## src/rtl/mem_port_arbiter.sv

```systemverilog
// Round-robin arbiter sharing one memory write/read port pair between
// NUM_PORTS requesters, one outstanding transaction, with a watchdog abort.
module mem_port_arbiter #(
    parameter int unsigned NUM_PORTS      = 2,
    parameter logic [31:0] TIMEOUT_CYCLES = 32'd1024
) (
    input  logic                    clk,
    input  logic                    reset,
    input  logic [NUM_PORTS-1:0]    req_valid,
    input  logic [NUM_PORTS-1:0]    req_write,
    input  logic [NUM_PORTS*32-1:0] req_addr,
    input  logic [NUM_PORTS*32-1:0] req_data,
    output logic [NUM_PORTS-1:0]    req_ready,
    output logic [NUM_PORTS-1:0]    resp_valid,
    output logic [31:0]             resp_data,
    output logic                    resp_error,
    output logic [31:0]             mem_in_addr,
    output logic [31:0]             mem_in_data,
    output logic                    mem_in_valid,
    input  logic                    mem_in_ready,
    output logic [31:0]             mem_out_addr,
    output logic                    mem_out_valid,
    input  logic [31:0]             mem_out_data,
    input  logic                    mem_out_ready
);

    localparam int unsigned DW        = 32;
    localparam int unsigned PTR_W     = (NUM_PORTS > 1) ? $clog2(NUM_PORTS) : 1;
    localparam logic [PTR_W-1:0] LAST_PORT = PTR_W'(NUM_PORTS - 1);

    localparam logic [1:0] S_IDLE   = 2'd0;
    localparam logic [1:0] S_BUSY_W = 2'd1;
    localparam logic [1:0] S_BUSY_R = 2'd2;

    logic [1:0]           state_q,         state_d;
    logic [PTR_W-1:0]     rr_ptr_q,        rr_ptr_d;
    logic [PTR_W-1:0]     gnt_q,           gnt_d;
    logic [DW-1:0]        addr_q,          addr_d;
    logic [DW-1:0]        data_q,          data_d;
    logic [31:0]          wd_cnt_q,        wd_cnt_d;
    logic [NUM_PORTS-1:0] resp_valid_q,    resp_valid_d;
    logic [DW-1:0]        resp_data_q,     resp_data_d;
    logic                 resp_error_q,    resp_error_d;
    logic                 mem_in_valid_q,  mem_in_valid_d;
    logic                 mem_out_valid_q, mem_out_valid_d;

    logic                 gnt_found_c;
    logic [PTR_W-1:0]     gnt_c;
    logic                 timeout_c;
    logic [DW-1:0]        addr_arr [NUM_PORTS];
    logic [DW-1:0]        data_arr [NUM_PORTS];

    // Split the flattened request buses into per-port words
    for (genvar p = 0; p < NUM_PORTS; p++) begin : g_unpack
        assign addr_arr[p] = req_addr[p*DW +: DW];
        assign data_arr[p] = req_data[p*DW +: DW];
    end

    // Round-robin scan starting at rr_ptr for the first pending requester
    always_comb begin
        logic [PTR_W-1:0] cand;
        gnt_found_c = 1'b0;
        gnt_c       = '0;
        cand        = '0;
        for (int unsigned k = 0; k < NUM_PORTS; k++) begin
            cand = PTR_W'((32'(rr_ptr_q) + k) % NUM_PORTS);
            if (!gnt_found_c && req_valid[cand]) begin
                gnt_found_c = 1'b1;
                gnt_c       = cand;
            end
        end
    end

    // Accept pulse is combinational and only offered while idle
    always_comb begin
        req_ready = '0;
        if (state_q == S_IDLE && gnt_found_c) begin
            req_ready[gnt_c] = 1'b1;
        end
    end

    assign timeout_c = (TIMEOUT_CYCLES != 32'd0) && (wd_cnt_q == TIMEOUT_CYCLES - 32'd1);

    // Next-state and registered-output logic
    always_comb begin
        state_d         = state_q;
        rr_ptr_d        = rr_ptr_q;
        gnt_d           = gnt_q;
        addr_d          = addr_q;
        data_d          = data_q;
        wd_cnt_d        = wd_cnt_q;
        resp_valid_d    = '0;
        resp_data_d     = resp_data_q;
        resp_error_d    = 1'b0;
        mem_in_valid_d  = mem_in_valid_q;
        mem_out_valid_d = mem_out_valid_q;

        case (state_q)
            S_IDLE: begin
                if (gnt_found_c) begin
                    gnt_d           = gnt_c;
                    addr_d          = addr_arr[gnt_c];
                    data_d          = data_arr[gnt_c];
                    wd_cnt_d        = 32'd0;
                    state_d         = req_write[gnt_c] ? S_BUSY_W : S_BUSY_R;
                    mem_in_valid_d  = req_write[gnt_c];
                    mem_out_valid_d = !req_write[gnt_c];
                end
            end
            S_BUSY_W, S_BUSY_R: begin
                if ((state_q == S_BUSY_W && mem_in_ready) ||
                    (state_q == S_BUSY_R && mem_out_ready) || timeout_c) begin
                    // A ready coinciding with expiry wins over the abort
                    state_d               = S_IDLE;
                    mem_in_valid_d        = 1'b0;
                    mem_out_valid_d       = 1'b0;
                    resp_valid_d[gnt_q]   = 1'b1;
                    rr_ptr_d              = (gnt_q == LAST_PORT) ? '0 : gnt_q + PTR_W'(1);
                    if (state_q == S_BUSY_W && mem_in_ready) begin
                        resp_error_d = 1'b0;
                    end else if (state_q == S_BUSY_R && mem_out_ready) begin
                        resp_data_d  = mem_out_data;
                    end else begin
                        resp_error_d = 1'b1;
                        resp_data_d  = '0;
                    end
                end else begin
                    wd_cnt_d = wd_cnt_q + 32'd1;
                end
            end
            default: begin
                state_d         = S_IDLE;
                mem_in_valid_d  = 1'b0;
                mem_out_valid_d = 1'b0;
            end
        endcase
    end

    // State register with synchronous reset
    always_ff @(posedge clk) begin
        if (reset) begin
            state_q         <= S_IDLE;
            rr_ptr_q        <= '0;
            gnt_q           <= '0;
            addr_q          <= '0;
            data_q          <= '0;
            wd_cnt_q        <= '0;
            resp_valid_q    <= '0;
            resp_data_q     <= '0;
            resp_error_q    <= 1'b0;
            mem_in_valid_q  <= 1'b0;
            mem_out_valid_q <= 1'b0;
        end else begin
            state_q         <= state_d;
            rr_ptr_q        <= rr_ptr_d;
            gnt_q           <= gnt_d;
            addr_q          <= addr_d;
            data_q          <= data_d;
            wd_cnt_q        <= wd_cnt_d;
            resp_valid_q    <= resp_valid_d;
            resp_data_q     <= resp_data_d;
            resp_error_q    <= resp_error_d;
            mem_in_valid_q  <= mem_in_valid_d;
            mem_out_valid_q <= mem_out_valid_d;
        end
    end

    assign resp_valid    = resp_valid_q;
    assign resp_data     = resp_data_q;
    assign resp_error    = resp_error_q;
    assign mem_in_addr   = addr_q;
    assign mem_in_data   = data_q;
    assign mem_in_valid  = mem_in_valid_q;
    assign mem_out_addr  = addr_q;
    assign mem_out_valid = mem_out_valid_q;

endmodule

```

## config.mk

```make
export PLATFORM = ihp-sg13g2
export DESIGN_NAME = mem_port_arbiter
export DESIGN_NICKNAME = d
export VERILOG_FILES = /design/src/rtl/mem_port_arbiter.sv
export SDC_FILE = /design/constraint.sdc
export NUM_CORES = 1
export LEC_CHECK = 0
export ABC_AREA = 1
export BUFFER_PORTS_ARGS = -buffer_cell sg13g2_buf_2
export CAP_MARGIN = 5
export CORE_ASPECT_RATIO = 0.5
export CORE_UTILIZATION = 35
export DETAILED_ROUTE_END_ITERATION = 8
export PLACE_DENSITY = 0.71
export SLEW_MARGIN = 20
export SYNTH_ARGS = -nofsm -noshare
export SYNTH_HDL_FRONTEND = slang
export SYNTH_SLANG_ARGS = --single-unit
export TNS_END_PERCENT = 50
```

## constraint.sdc

```tcl
create_clock -name clk -period 2.32 [get_ports clk]
set_input_delay 0.58 -clock clk [delete_from_list [all_inputs] [get_ports clk]]
set_output_delay 0.58 -clock clk [all_outputs]
set_load 0.02 [all_outputs]
```

==> results of run 1 <==
layout make-up:
type,instances,area (um^2),area share (%)
clock inverter,7,38.1,0.228
timing repair buffer,371,3280,19.6
clock buffer,49,1500,9.02
inverter,40,218,1.31
tie,135,980,5.87
multi-input combinational,472,4050,24.3
sequential,135,6610,39.6
registers in the layout, summed over array words and instances (netlist names):
register and flops:
resp_data 32, wd_cnt_q 32, mem_in_addr 32, gnt_q 1
mem_in_data 32, rr_ptr_q 1, state_q 2, resp_valid 2
resp_error 1
layout by cell type (no fill, tap or decap), drive strengths merged:
cell type  netlist  routed
a21oi           92      92
a221oi           3       3
a22oi           48      48
and2             1       1
and3             1       1
buf             76     420
dfrbpq         135     135
inv             40      47
nand2          158     158
nand2b           3       3
nand3           11      11
nand3b           1       1
nand4            7       7
nor2            67      67
nor2b           10      10
nor3            25      25
nor4             1       1
o21ai           44      44
tiehi            1     135
cell families (layout without fill, tap and decap cells):
| family | count (synthesis) | in the layout | synth area share [%] |
|---|---|---|---|
| AND/OR/NAND/NOR | 285 | 285 | 19.7 |
| AO/OA/AOI/OAI | 187 | 187 | 15.7 |
| flip-flops | 135 | 135 | 57.8 |
| buffers and inverters | 116 | 467 | 6.72 |
| other | 1 | 135 | 0.0634 |
final timing paths:
path / from / depth (start not counted) / end / slack, ns
worst max-delay path: wd_cnt_q[1] / 14 / wd_cnt_q[31] / 0.24
worst min-delay path: wd_cnt_q[5] / 1 / wd_cnt_q[5] / 0.27
worst max register to register: wd_cnt_q[1] / 14 / wd_cnt_q[31] / 0.24
worst min register to register: wd_cnt_q[5] / 1 / wd_cnt_q[5] / 0.27
power by group through the flow:
stage | Clock [W] | Combinational, W | Sequential, W
floorplan | 0 | 0.000404 | 0.00359
global placement | 0 | 0.000920 | 0.00352
detailed placement | 0 | 0.000932 | 0.00353
CTS | 0.00296 | 0.000935 | 0.00350
global route | 0.00308 | 0.00102 | 0.00352
finish | 0.00292 | 0.000940 | 0.00350
stage by stage:
step	std cells	area (um^2)	total power, W
6_report	1209	16700	0.00736
5_1_grt	1209	16700	0.00762
4_1_cts	1209	16700	0.00739
3_5_place_dp	1153	15100	0.00446
3_3_place_gp	1153	15100	0.00444
2_1_floorplan	858	12400	0.00400
layer usage:
metal | part of all wire (%) | global-route usage [%] | vias up
Metal5 | 0 | 0 | -
Metal4 | 4.0 | 0.317 | 0
Metal3 | 34 | 11.1 | 174
Metal2 | 62 | 25.1 | 2919
Metal1 | - | - | 3344
critical path, delay by kind of cell, from the launching register on:
family | cells | cell delay [ns]
flops | 1 | 0.20
simple gates | 14 | 1.76
==> results.toml, run 1 <==
[finish]
fillCellCount = 1839
proportion_of_layout_cells_with_a_drive_suffix_above_1_pct = 30.2
final_core_utilization_pct = 52.4
insertedDiodeCount = 0
finish.net_count = 1372
syn2layout_area_growth_pct = 45.8

[drt]
wl_metal4_um = 1300
drt_first_iter_violations = 274
detail_route.vias_per_cell = 5.32
drc = 0
wirelength_um = 32100
routed-via-count = 6437
detail_route.wl_per_cell_um = 26.5
wl_metal2_um = 20000
detailedRoute.firstPassIterationCount = 4
metal3RoutedLength_um = 10800
drtAntennaViolNets = 0

[run]
max_cap_viol_count = 0

[worst_setup_path]
crit_path_cell_trace = "nand2_2 > nor2b_2 > nand3_1 > nor3_2 > nor2b_2 > nand4_1 > nor3_2 > nand3_1 > nor3_2 > nand3_1 > nor3_2 > nand2_2 > nand2b_2 > nor2b_2"
critical_path_required_ns = 2.56
critical-path-top-cell-by-count = "nor3_2"
worst_path_max_delay_cell = "nand4_1"
critical_path_class = "reg2reg"
timing.critical_path.from_type = "flip-flop"
worst_path_largest_cell_delay_ns = 0.21
cp.arrival_ns = 2.32
critical_path_peak_fanout = 5
critical_path.endpoint_type = "flip-flop"

[die]
io_pins = 303
row_count = 33
floorplan.die_area_mm2 = 0.0473
dieWidth_um = 291
die-height_um = 163
fp.coreArea_mm2 = 0.0319
initial_utilization_pct = 35.9
tap_cells = 0

[global_route]
first_pass_grt_wire_length_um = 47500
grt_overflow_total = 0
vias_in_the_first_global_route = 6570
antenna_found_initial = 0
grt.total_usage_pct = 8.70
grt_max_degree = 17

[clock_tree]
h-tree-depth = 5
ctsLongestPathBuffers = 3
cts_made_buffers = 49
insertion_delay_ns = 0.36
postCtsSetupRepairBufs = 0
clock_tree.root_cell = "buf_8"
cts-resized-gates = 0
clk_transition_reported_paths_ns = 0.03
hold_buffers = 0
tritoncts_clock_tree = "built"
tritoncts_num_sinks = 135

[power_and_ir_drop]
max-vdd-ir-drop_mv = 6.28
cellLeakagePower_nw = 1050
p_clk_share_pct = 39.7
power-per-cell-area_mw_per_mm2 = 441
net-switching-power_w = 0.00155
sw_frac_of_total_pct = 21.1
internal_power_w = 0.00581
part_of_the_total_power_dissipated_in_combinational_logic_pct = 12.8
seq_power_share_pct = 47.6

[yosys]
ys.flop_type = "dfrbpq_1"
synth_seq_area_share_pct = 57.8
yosysWarnings = 1
synth_area_per_cell_um2 = 15.8
syn-instance-count = 724
synth_common_cells = "156 x nand2_1, 135 x dfrbpq_1, 92 x a21oi_1"
synth-seq-cells = 135
syn_area_mm2 = 0.0114
synthDominantCellAreaShare_pct = 57.8
synth_cell_type_count = 23
synth.most_common_cell = "nand2_1"
yosys-top-cells-area = "dfrbpq_1 58%, nand2_1 9.9%, a21oi_1 7.3%, buf_1 4.8%, a22oi_1 4.6%"
synthDominantAreaCellType = "dfrbpq_1"

[sta]
final.hold.worst_slack_ns = 0.269
worst_pin_slew_ns = 0.307
final.setup.tns_ns = 0
final-max-slew-violation-count = 0
finalWorstSetupSlack_ns = 0.239
final-hold-violation-count = 0
drv_fanout = 1
setup_viol = 0
rsz_0062_raised_after_global_routing = "no"
period_minus_slack_ns = 2.08
final_min_period_over_clock_period_pct = 89.7
fin_worst_skew_ns = 0.00941
slew-limit-headroom_pct = 87.8
max_freq_mhz = 480

[place]
place.port_buffers = 302
post-dp-hpwl_um = 26400
dp_worst_setup_slack_ns = 0.120
globalplace.congestion = 0.529

[hold_path]
holdCritPathClass = "reg2reg"

[outcome]
failed_checks = "max-fanout violations"
run_status = "complete, but fails checks"
No activity file was read; power rests on OpenSTA's default activity.
==> run 2: changes to the inputs <==
Settings changed: CTS_BUF_LIST set to sg13g2_buf_2.
==> results.toml, run 2 (same netlist as run 1, synthesis figures left out) <==
[global_route]
grt.total_usage_pct = 8.65
grt_max_degree = 17
first_pass_grt_wire_length_um = 47200
grt_overflow_total = 0
antenna_found_initial = 0
vias_in_the_first_global_route = 6577

[clock_tree]
tritoncts_clock_tree = "built"
insertion_delay_ns = 0.42
clock_tree.root_cell = "buf_2"
h-tree-depth = 5
clk_transition_reported_paths_ns = 0.06
tritoncts_num_sinks = 135
cts-resized-gates = 0
cts_made_buffers = 49
ctsLongestPathBuffers = 3

[die]
die-height_um = 163
fp.coreArea_mm2 = 0.0319
initial_utilization_pct = 35.9
dieWidth_um = 291
io_pins = 303
tap_cells = 0
row_count = 33
floorplan.die_area_mm2 = 0.0473

[finish]
syn2layout_area_growth_pct = 36.7
proportion_of_layout_cells_with_a_drive_suffix_above_1_pct = 30.1
insertedDiodeCount = 0
layout_commonest_cell = "buf_2"
final-instance-count-excl-fill = 1211
most-common-layout-cells = "353 x buf_2, 156 x nand2_1, 135 x dfrbpq_1, 135 x tiehi, 92 x a21oi_1"
finish.net_count = 1374

[sta]
final-max-slew-violation-count = 0
final.hold.worst_slack_ns = 0.274
drv_fanout = 1
final.setup.tns_ns = 0
slew-limit-headroom_pct = 88.4
final_min_period_over_clock_period_pct = 89.5
fin_worst_skew_ns = 0.0260
max_freq_mhz = 481
worst_pin_slew_ns = 0.290
rsz_0062_raised_after_global_routing = "no"
setup_viol = 0
final-hold-violation-count = 0
period_minus_slack_ns = 2.08

[drt]
wirelength_um = 32100
drc = 0
detail_route.wl_per_cell_um = 26.5
detailedRoute.firstPassIterationCount = 4
drt_first_iter_violations = 334
detail_route.vias_per_cell = 5.31
routed-via-count = 6427
drtAntennaViolNets = 0

[worst_setup_path]
cp.arrival_ns = 2.36
critical_path_required_ns = 2.60
timing.critical_path.from_type = "flip-flop"
critical_path_class = "reg2reg"
regToRegStartpoint = "wd_cnt_q[1]"
critical_path_peak_fanout = 5
critical_path.endpoint_type = "flip-flop"
critPathLaunch = "wd_cnt_q[1]"

[hold_path]
holdCritPathClass = "reg2reg"
hold_path_startpoint = "wd_cnt_q[5]"

[power_and_ir_drop]
max-vdd-ir-drop_mv = 4.13
cellLeakagePower_nw = 1080
power-per-cell-area_mw_per_mm2 = 348

[place]
place.port_buffers = 302
number_of_placed_instances_with_taps_included = 1153
post-dp-hpwl_um = 26400
globalplace.congestion = 0.529

[outcome]
failed_checks = "max-fanout violations"
run_status = "complete, but fails checks"

[run]
max_cap_viol_count = 0
run 2: changes by cell type in the layout (fill, tap and decap cells not counted), sizes merged:
| cell | change |
|---|---|
| buf | +2 |
run 2: cell type report:
class,instances,area [um^2]
timing repair buffer,373,3290
sequential,135,6610
clock buffer,49,445
tie,135,980
clock inverter,7,38.1
inverter,40,218
fill,1936,16200
multi-input combinational,472,4050
run 2: metrics by stage:
| step | power [W] | util (%) | cell area, um^2 | worst slack (ns) |
|---|---|---|---|---|
| final | 0.00544 | 49.1 | 15600 | 0.243 |
| after floorplan | 0.00400 | - | 12400 | 0.218 |
| after global placement | 0.00444 | 47.5 | 15100 | 0.159 |
| after global routing | 0.00567 | 49.1 | 15600 | 0.0175 |
| after CTS | 0.00545 | 49.0 | 15600 | 0.218 |
| after detailed placement | 0.00446 | 47.5 | 15100 | 0.120 |
run 2: what timing repair did:
item | 4_1_cts | 5_1_grt
endpoints found under the setup margin | 0 | 1
hold buffers | 0 | 0
setup buffers | 0 | 2
run 2: where the power goes:
group          switching, W  internal [W]  total [W]
Sequential        0.0000920       0.00338    0.00347
Combinational      0.000588      0.000351   0.000938
Clock              0.000600      0.000424    0.00102
Total               0.00128       0.00416    0.00544
run 2: per-layer routing:
layer | GRT usage (%) | vias to the layer above | wire, um | share of wire, %
Metal1 | - | 3336 | - | -
Metal2 | 24.7 | 2928 | 19800 | 62
Metal3 | 11.3 | 163 | 11000 | 34
Metal4 | 0.317 | 0 | 1280 | 4.0
Metal5 | 0 | - | 0 | 0
run 2: path summary, 6_finish.rpt:
check                 end  slack, ns  cells after the start
max          wd_cnt_q[31]       0.24                     14
min           wd_cnt_q[5]       0.27                      1
max reg2reg  wd_cnt_q[31]       0.24                     14
min reg2reg   wd_cnt_q[5]       0.27                      1
run 2: critical path: stages (launching register included):
cell	delay (ns)
dfrbpq_1	0.22
nand2_2	0.07
nor2b_2	0.07
nand3_1	0.17
nor3_2	0.12
nor2b_2	0.18
nand4_1	0.22
nor3_2	0.12
nand3_1	0.15
nor3_2	0.10
nand3_1	0.15
nor3_2	0.17
nand2_2	0.09
nand2b_2	0.03
nor2b_2	0.09
==> run 3: changes to the inputs <==
Settings changed: MAX_ROUTING_LAYER set to Metal4.
==> results.toml, run 3 (same netlist as run 1, synthesis figures left out) <==
[finish]
final-instance-count-excl-fill = 1211
layout_commonest_cell = "buf_2"
finish.net_count = 1374
post-route-cell-area_mm2 = 0.0156
syn2layout_area_growth_pct = 36.7
proportion_of_layout_cells_with_a_drive_suffix_above_1_pct = 30.1
insertedDiodeCount = 0
most-common-layout-cells = "353 x buf_2, 156 x nand2_1, 135 x dfrbpq_1, 135 x tiehi, 92 x a21oi_1"

[power_and_ir_drop]
cellLeakagePower_nw = 1080
totalPowerFinal_w = 0.00544
power-per-cell-area_mw_per_mm2 = 348
max-vdd-ir-drop_mv = 4.13

[sta]
final.setup.tns_ns = 0
final-max-slew-violation-count = 0
max_freq_mhz = 483
period_minus_slack_ns = 2.07
fin_worst_skew_ns = 0.0258
setup_viol = 0
worst_pin_slew_ns = 0.284
slew-limit-headroom_pct = 88.7
rsz_0062_raised_after_global_routing = "no"
final_min_period_over_clock_period_pct = 89.2
drv_fanout = 1
final-hold-violation-count = 0

[drt]
metal3RoutedLength_um = 10900
drt_first_iter_violations = 356
detailedRoute.firstPassIterationCount = 4
wirelength_um = 32000
drc = 0
wl_metal4_um = 1040
wl_metal2_um = 20100
detail_route.wl_per_cell_um = 26.5
drtAntennaViolNets = 0
routed-via-count = 6388
detail_route.vias_per_cell = 5.27

[worst_setup_path]
critical_path_required_ns = 2.61
worst-path-stages = 14
regToRegStartpoint = "wd_cnt_q[1]"
path_delay_family = "simple AND/OR/NAND/NOR gates"
rr_worst_depth = 14
crit_path_cell_trace = "nand2_2 > nor2b_2 > nand3_1 > nor3_2 > nor2b_2 > nand4_1 > nor3_2 > nand3_1 > nor3_2 > nand3_1 > nor3_2 > nand2_2 > nand2b_2 > nor2b_2"
worst_path_max_delay_cell = "dfrbpq_1"
critical_path.endpoint_type = "flip-flop"
timing.critical_path.buf_inv = 0
rr_endpoint = "wd_cnt_q[31]"
critical-path-top-cell-by-count = "nor3_2"
critical_path_peak_fanout = 5
critPathLaunch = "wd_cnt_q[1]"
cp.arrival_ns = 2.36
worstSetupEndpoint = "wd_cnt_q[31]"
critical_path_class = "reg2reg"
timing.critical_path.from_type = "flip-flop"
worst_path_largest_cell_delay_ns = 0.22
worst-r2r-setup-slack_ns = 0.25

[die]
floorplan.die_area_mm2 = 0.0473
initial_utilization_pct = 35.9
fp.coreArea_mm2 = 0.0319
io_pins = 303
tap_cells = 0
die-height_um = 163
row_count = 33
dieWidth_um = 291

[global_route]
grt.total_usage_pct = 12.0
grt_max_degree = 17
grt-busiest-layer = "Metal2"
grt_overflow_total = 0
grt_use_metal2_pct = 24.9
grtUsagemetal4_pct = 0.252
first_pass_grt_wire_length_um = 47300
grtUsagemetal3_pct = 11.2
antenna_found_initial = 0
vias_in_the_first_global_route = 6613

[clock_tree]
insertion_delay_ns = 0.41
h-tree-depth = 5
clock_tree.root_cell = "buf_2"
ctsLongestPathBuffers = 3
clk_transition_reported_paths_ns = 0.07
tritoncts_num_sinks = 135
cts_made_buffers = 49
tritoncts_clock_tree = "built"

[outcome]
failed_checks = "max-fanout violations"
run_status = "complete, but fails checks"

[hold_path]
holdCritPathClass = "reg2reg"

[place]
post-dp-hpwl_um = 26400
place.port_buffers = 302
globalplace.congestion = 0.656
dpl_cell_area_mm2 = 0.0151
number_of_placed_instances_with_taps_included = 1153

[run]
max_cap_viol_count = 0
run 3: cell counts in the layout (fill, tap and decap cells not counted):
No cell type changed its count.
run 3: metal layers:
metal | up-vias | part of all wire (%)
Metal5 | - | 0
Metal4 | 0 | 3.3
Metal3 | 138 | 34
Metal2 | 2913 | 63
Metal1 | 3337 | -
run 3: worst min-delay path by stage:
stage          depth (start not counted)              from  slack [ns]             to
2_1_floorplan                          1       wd_cnt_q[5]        0.25    wd_cnt_q[5]
3_5_place_dp                           1       wd_cnt_q[5]        0.27    wd_cnt_q[5]
3_3_place_gp                           1       wd_cnt_q[5]        0.26    wd_cnt_q[5]
4_1_cts                                1       wd_cnt_q[5]        0.28    wd_cnt_q[5]
6_report                               1       wd_cnt_q[5]        0.27    wd_cnt_q[5]
5_1_grt                                3  mem_out_data[12]        0.25  resp_data[12]
run 3: worst register-to-register path: stages, from the launching register on:
cell,delay (ns)
dfrbpq_1,0.22
nand2_2,0.07
nor2b_2,0.07
nand3_1,0.17
nor3_2,0.12
nor2b_2,0.18
nand4_1,0.21
nor3_2,0.12
nand3_1,0.15
nor3_2,0.10
nand3_1,0.15
nor3_2,0.17
nand2_2,0.08
nand2b_2,0.03
nor2b_2,0.09
run 3: cell type report:
class / instances / area, um^2
fillers: 1936 / 16200
multi-input cells: 472 / 4050
repair buffers: 373 / 3290
clock buffers: 49 / 445
inverters: 40 / 218
flip-flops and latches: 135 / 6610
clock inverters: 7 / 38.1
tie cells: 135 / 980
run 3: what timing repair did:
item	CTS	global route
setup buffers	0	2
resized for setup	0	0
endpoints found under the setup margin	0	1
hold buffers	0	0
run 3: metrics by stage:
step / hold slack (ns) / utilization (%) / worst slack, ns
floorplan: 0.251 / - / 0.218
global placement: 0.260 / 47.5 / 0.159
detailed placement: 0.266 / 47.5 / 0.120
CTS: 0.278 / 49.0 / 0.218
global route: 0.252 / 49.1 / 0.0153
finish: 0.274 / 49.1 / 0.252
run 3: power breakdown:
| group | switching, W | total (W) | internal [W] |
|---|---|---|---|
| Clock | 0.000604 | 0.00103 | 0.000424 |
| Sequential | 0.0000920 | 0.00347 | 0.00338 |
| Combinational | 0.000588 | 0.000938 | 0.000351 |
